## config.mk

```make
export PLATFORM = ihp-sg13g2
export DESIGN_NAME = multiplier_32b_reg_flat
export DESIGN_NICKNAME = d
export VERILOG_FILES = /design/src/rtl/multiplier_32b_reg_pkg.sv /design/src/rtl/multiplier_32b_reg_if.sv /design/src/rtl/multiplier_32b_reg_mul_array_32x32.sv /design/src/rtl/multiplier_32b_reg.sv /design/src/flat_wrapper.sv
export SDC_FILE = /design/constraint.sdc
export NUM_CORES = 2
export LEC_CHECK = 0
export ABC_AREA = 1
export BUFFER_PORTS_ARGS = -buffer_cell sg13g2_buf_2
export CORE_UTILIZATION = 52
export DETAILED_ROUTE_END_ITERATION = 8
export PLACE_DENSITY_LB_ADDON = 0.2
export SYNTH_ARGS = -nofsm -noshare
export SYNTH_HDL_FRONTEND = slang
export SYNTH_SLANG_ARGS = --single-unit
```

## constraint.sdc

```tcl
create_clock -name iClk -period 5.05 [get_ports iClk]
set_clock_uncertainty 0.05 [all_clocks]
set_input_delay 1.2625 -clock iClk [delete_from_list [all_inputs] [get_ports iClk]]
set_output_delay 1.2625 -clock iClk [all_outputs]
set_load 0.02 [all_outputs]
```

## src/rtl/multiplier_32b_reg_pkg.sv

```systemverilog
// Shared widths and carry-save helpers for the registered 32x32 unsigned multiplier.
package multiplier_32b_reg_pkg;

    localparam int DATA_W     = 32;
    localparam int PROD_W     = 2 * DATA_W;
    localparam int NUM_PP     = DATA_W;
    // 32 rows shrink 32->22->15->10->7->5->4->3->2 through the 3:2 tree.
    localparam int CSA_LEVELS = 8;

    function automatic logic [PROD_W-1:0] csa_sum(
        input logic [PROD_W-1:0] a,
        input logic [PROD_W-1:0] b,
        input logic [PROD_W-1:0] c
    );
        return a ^ b ^ c;
    endfunction

    // The top carry bit is dropped; the true product never exceeds PROD_W bits.
    function automatic logic [PROD_W-1:0] csa_carry(
        input logic [PROD_W-1:0] a,
        input logic [PROD_W-1:0] b,
        input logic [PROD_W-1:0] c
    );
        return ((a & b) | (a & c) | (b & c)) << 1;
    endfunction

endpackage

```

## src/rtl/multiplier_32b_reg_if.sv

```systemverilog
// Operand/control/product bundle between a producer and the registered multiplier.
interface multiplier_32b_reg_if;
    import multiplier_32b_reg_pkg::*;

    logic              iEn;
    logic              iClr;
    logic [DATA_W-1:0] iData0;
    logic [DATA_W-1:0] iData1;
    logic [PROD_W-1:0] oData;

    modport master (
        output iEn,
        output iClr,
        output iData0,
        output iData1,
        input  oData
    );

    modport slave (
        input  iEn,
        input  iClr,
        input  iData0,
        input  iData1,
        output oData
    );

endinterface

```

## src/rtl/multiplier_32b_reg_mul_array_32x32.sv

```systemverilog
// Combinational 32x32 unsigned array multiplier: partial products, 3:2 carry-save tree,
// one final carry-propagate add.
module mul_array_32x32
    import multiplier_32b_reg_pkg::*;
(
    input  logic [DATA_W-1:0] multiplicand,
    input  logic [DATA_W-1:0] multiplier,
    output logic [PROD_W-1:0] product
);

    logic [PROD_W-1:0] cur [NUM_PP];
    logic [PROD_W-1:0] nxt [NUM_PP];
    int                cnt;
    int                nxt_cnt;

    always_comb begin
        cur     = '{default: '0};
        nxt     = '{default: '0};
        cnt     = NUM_PP;
        nxt_cnt = 0;

        for (int i = 0; i < NUM_PP; i++) begin
            cur[i] = PROD_W'(multiplicand & {DATA_W{multiplier[i]}}) << i;
        end

        // Each level compresses every full group of three rows into two and
        // passes the remaining one or two rows straight through.
        for (int lvl = 0; lvl < CSA_LEVELS; lvl++) begin
            nxt     = '{default: '0};
            nxt_cnt = 0;
            for (int g = 0; g < NUM_PP / 3; g++) begin
                if (3 * g + 2 < cnt) begin
                    nxt[nxt_cnt]     = csa_sum(cur[3*g], cur[3*g+1], cur[3*g+2]);
                    nxt[nxt_cnt + 1] = csa_carry(cur[3*g], cur[3*g+1], cur[3*g+2]);
                    nxt_cnt          = nxt_cnt + 2;
                end
            end
            for (int r = 0; r < NUM_PP; r++) begin
                if (r >= (cnt / 3) * 3 && r < cnt) begin
                    nxt[nxt_cnt] = cur[r];
                    nxt_cnt      = nxt_cnt + 1;
                end
            end
            cur = nxt;
            cnt = nxt_cnt;
        end

        product = cur[0] + cur[1];
    end

endmodule

```

## src/rtl/multiplier_32b_reg.sv

```systemverilog
// Unsigned 32x32 -> 64 multiplier with a product register (load enable, sync clear, async reset).
module multiplier_32b_reg
    import multiplier_32b_reg_pkg::*;
(
    input  logic                 iClk,
    input  logic                 iRst,
    multiplier_32b_reg_if.slave  bus
);

    logic [PROD_W-1:0] product;

    mul_array_32x32 u_mul_array (
        .multiplicand (bus.iData0),
        .multiplier   (bus.iData1),
        .product      (product)
    );

    // Clear wins over enable; with neither, the register holds, so operand X/Z
    // cannot leak into oData unless a load is actually requested.
    always_ff @(posedge iClk or posedge iRst) begin
        if (iRst) begin
            bus.oData <= '0;
        end else if (bus.iClr) begin
            bus.oData <= '0;
        end else if (bus.iEn) begin
            bus.oData <= product;
        end
    end

endmodule

```

## src/flat_wrapper.sv

```systemverilog
// flat-port wrapper written by rule: the top's interface ports become plain ports
module multiplier_32b_reg_flat import multiplier_32b_reg_pkg::*;
  (iClk, iRst, bus_iEn, bus_iClr, bus_iData0, bus_iData1, bus_oData);
  multiplier_32b_reg_if bus_i ();
  input  logic iClk;
  input  logic iRst;
  input wire logic [$bits(bus_i.iEn)-1:0] bus_iEn;
  input wire logic [$bits(bus_i.iClr)-1:0] bus_iClr;
  input wire logic [$bits(bus_i.iData0)-1:0] bus_iData0;
  input wire logic [$bits(bus_i.iData1)-1:0] bus_iData1;
  output wire logic [$bits(bus_i.oData)-1:0] bus_oData;
  assign bus_i.iEn = bus_iEn;
  assign bus_i.iClr = bus_iClr;
  assign bus_i.iData0 = bus_iData0;
  assign bus_i.iData1 = bus_iData1;
  assign bus_oData = bus_i.oData;
  multiplier_32b_reg u_core (.iClk(iClk), .iRst(iRst), .bus(bus_i));
endmodule
```

==> metrics <==
status complete, but fails checks; violated checks max-fanout violations, negative setup slack; Tapcells 0; endpoints failing hold 0; Compound-Gate Fraction of Synth Area 0.130; largest family of logic cells by synthesized area simple AND/OR/NAND/NOR gates; vias in the first global route around 52000; setup TNS -16.76 ns; DRC Markers 0; Core Rows about 100; final worst setup slack -0.706 ns; DP Cell Count ~11000; die footprint 176000 um2; via count between 50000 and 60000; Period minus WS final 5.76 ns; H-tree Lvls 4; Top Registers u_core.bus.oData (64); grt ovf 0; final period utilization 1.14; Largest register FFs 64; nature of the critical path endpoint flop; crit path max fanout 6; TritonCTS clock tree built; die height about 420 um; Placeable Area 147000 um2; Worst Tran Pin Value around 0.45 ns; Avg WL per Cell between 15 and 20 um; DP HPWL around 180 mm; critical path arrival between 5 and 6 ns; Max Cap Violations 0; filler instances 8474; CTS sink count between 60 and 70; XOR/XNOR share of the synthesized area 0.195; cell mode on critical path nand2_2; post-route ant nets 0; first-pass GRT wire length between 300 and 400 mm; Util after Layout 0.672; DR pass1 iterations 7; 1st-iter DRT viols about 3200; Die W between 400 and 500 um; hold path startpoint u_core.bus.oData[45]$_DFFE_PP0P_; Post-CTS Hold Fix Bufs 0; Max Fclk roughly 0.17 GHz; Metal4 wire len ~16 mm; num ports approximately 130; Hold WC Path Type reg2reg; worst r2r src u_core.bus.oData[19]$_DFFE_PP0P_; Reg clk slew, reported paths roughly 0.020 ns; Synth cell types 38; CP max-delay cell xnor2_1; simple-gate share of the synthesized area 0.478; critical path class in2reg; nets 10973; post-synth net total just over 8000; Placer Congestion slightly below 0.5; multiplexer share of the synthesized area 0; max-fanout violation count 1; yosys warns 1; crit path launch bus_iData0[3]; Worst Path Required slightly above 5 ns; Syn Std Cell Area 77000 um2; post-synthesis sequential area ratio 0.0407; clock latency on the worst-skew pair ~0.21 ns; largest net degree at the start of global routing 17; #FFs+latches synth between 60 and 70; largest reg by FF count u_core.bus.oData; Metal3 wire len 93.5 mm; CP startpoint kind input pin; Metal2 WL about 100 mm; initial antenna violation count 0; I/O Buffers approximately 130; Clock Tree Buf Depth 2; Setup-failing EPs final 31; GRT Resource Usage Total 0.150; highest metal used Metal5; Antenna Cells 0; crit-path max cell delay 0.19 ns; Placement Setup Slack -0.897 ns; Cells after Synth about 8000; pins over their slew limit 0; Initial Util 0.525; Relative slew margins 0.821; Final Non-Filler Cells about 11000; unrepaired setup endpoints after global routing yes; Mean Syn Cell Area ~9.5 um2; routed wire length 211 mm; clock root cell buf_16; Via density about 5.2; share of post-route cells with drive strength above 1 0.104; Syn-to-layout area delta 28.0%; Inserted Clock Buffers 17
==> critical path, delay by kind of cell <==
family	cells	cell delay, ns
AO/OA/AOI/OAI	2	0.18
XOR/XNOR	8	1.13
buffers and inverters	8	0.68
AND/OR/NAND/NOR	38	2.55
==> cells by family (layout without fill, tap and decap cells) <==
kind of cell,Yosys count,count (layout)
simple gates,4507,4507
buf+inv,1481,4236
compound gates,1063,1063
xor+xnor,1033,1033
flops,64,64
==> worst paths after layout <==
kind	to	slack, ns	cells past startpoint
worst max-delay path	u_core.bus.oData[61]$_DFFE_PP0P_	-0.71	56
worst min-delay path	u_core.bus.oData[45]$_DFFE_PP0P_	0.24	2
worst max register to register	u_core.bus.oData[19]$_DFFE_PP0P_	4.41	2
worst min register to register	u_core.bus.oData[45]$_DFFE_PP0P_	0.24	2
max in group asynchronous	u_core.bus.oData[25]$_DFFE_PP0P_	2.74	5
min in group asynchronous	u_core.bus.oData[52]$_DFFE_PP0P_	1.35	2
==> synthesized netlist by cell type <==
cell type  number  area, um2
a21o_1         65        826
a21o_2          1       14.5
a21oi_1       493       4470
a21oi_2        12        174
a221oi_1        5       72.6
a22oi_1        18        195
and2_1         47        426
and3_1         10        127
buf_1          88        639
buf_16         36       1630
buf_2         110        998
buf_4          71       1030
buf_8          68       1600
dfrbpq_1       64       3140
inv_1        1054       5740
inv_2          40        290
inv_4          11        120
inv_8           3       54.4
nand2_1      2399      17400
nand2_2       298       3240
nand2b_1      420       3810
nand2b_2       45        653
nand3_1       235       2130
nand3b_1       11        140
nand4_1        29        316
nor2_1        457       3320
nor2_2         22        240
nor2b_1       195       1770
nor2b_2         9        114
nor3_1        167       1520
nor3_2         10        163
nor4_2          1       21.8
o21ai_1       469       4250
or2_1         150       1360
or2_2           1       10.9
or3_1           1       12.7
xnor2_1       819      11900
xor2_1        214       3110
==> final cells by class <==
type,count,area [um2],area share
Clock buffer,17,771,0.00782
Inverter,1108,6240,0.0633
Timing Repair Buffer,3111,26100,0.265
Multi-Input combinational cell,6603,62400,0.632
Sequential cell,64,3140,0.0318
==> metrics by stage <==
| stage | hold WS, ns | cell area (um2) |
|---|---|---|
| floorplan | 0.276 | 77200 |
| global placement | 0.228 | 94900 |
| detailed placement | 0.232 | 94900 |
| CTS | 0.242 | 97500 |
| global route | 0.259 | 98600 |
| finish | 0.239 | 98600 |
==> per-layer routing <==
metal | up-vias | global-route usage
Metal5 | - | 0.00154
Metal4 | 34 | 0.0101
Metal3 | 2198 | 0.250
Metal2 | 23878 | 0.349
Metal1 | 30259 | -
==> timing repair <==
action,in CTS,in global routing
setup endpoints to repair,28,39
gates resized for setup,127,152
setup buffers,170,74
pin swaps,121,159
==> cell usage in the layout (no fill, tap or decap), types with 15 or more instances in the layout <==
cell type / instances
buf_1: 2597
nand2_1: 2317
inv_1: 1045
xnor2_1: 819
o21ai_1: 469
a21oi_1: 469
nor2_1: 446
nand2b_1: 411
nand2_2: 380
buf_2: 310
nand3_1: 235
xor2_1: 214
nor2b_1: 188
nor3_1: 162
or2_1: 150
buf_8: 120
buf_4: 71
a21o_1: 65
dfrbpq_1: 64
nand2b_2: 54
inv_2: 47
and2_1: 47
a21oi_2: 36
nor2_2: 33
buf_16: 30
nand4_1: 29
a22oi_1: 18
nor2b_2: 16
nor3_2: 15
Power is not shown: default switching activity piles up to over one toggle a cycle in this logic, so the estimate is an artifact.
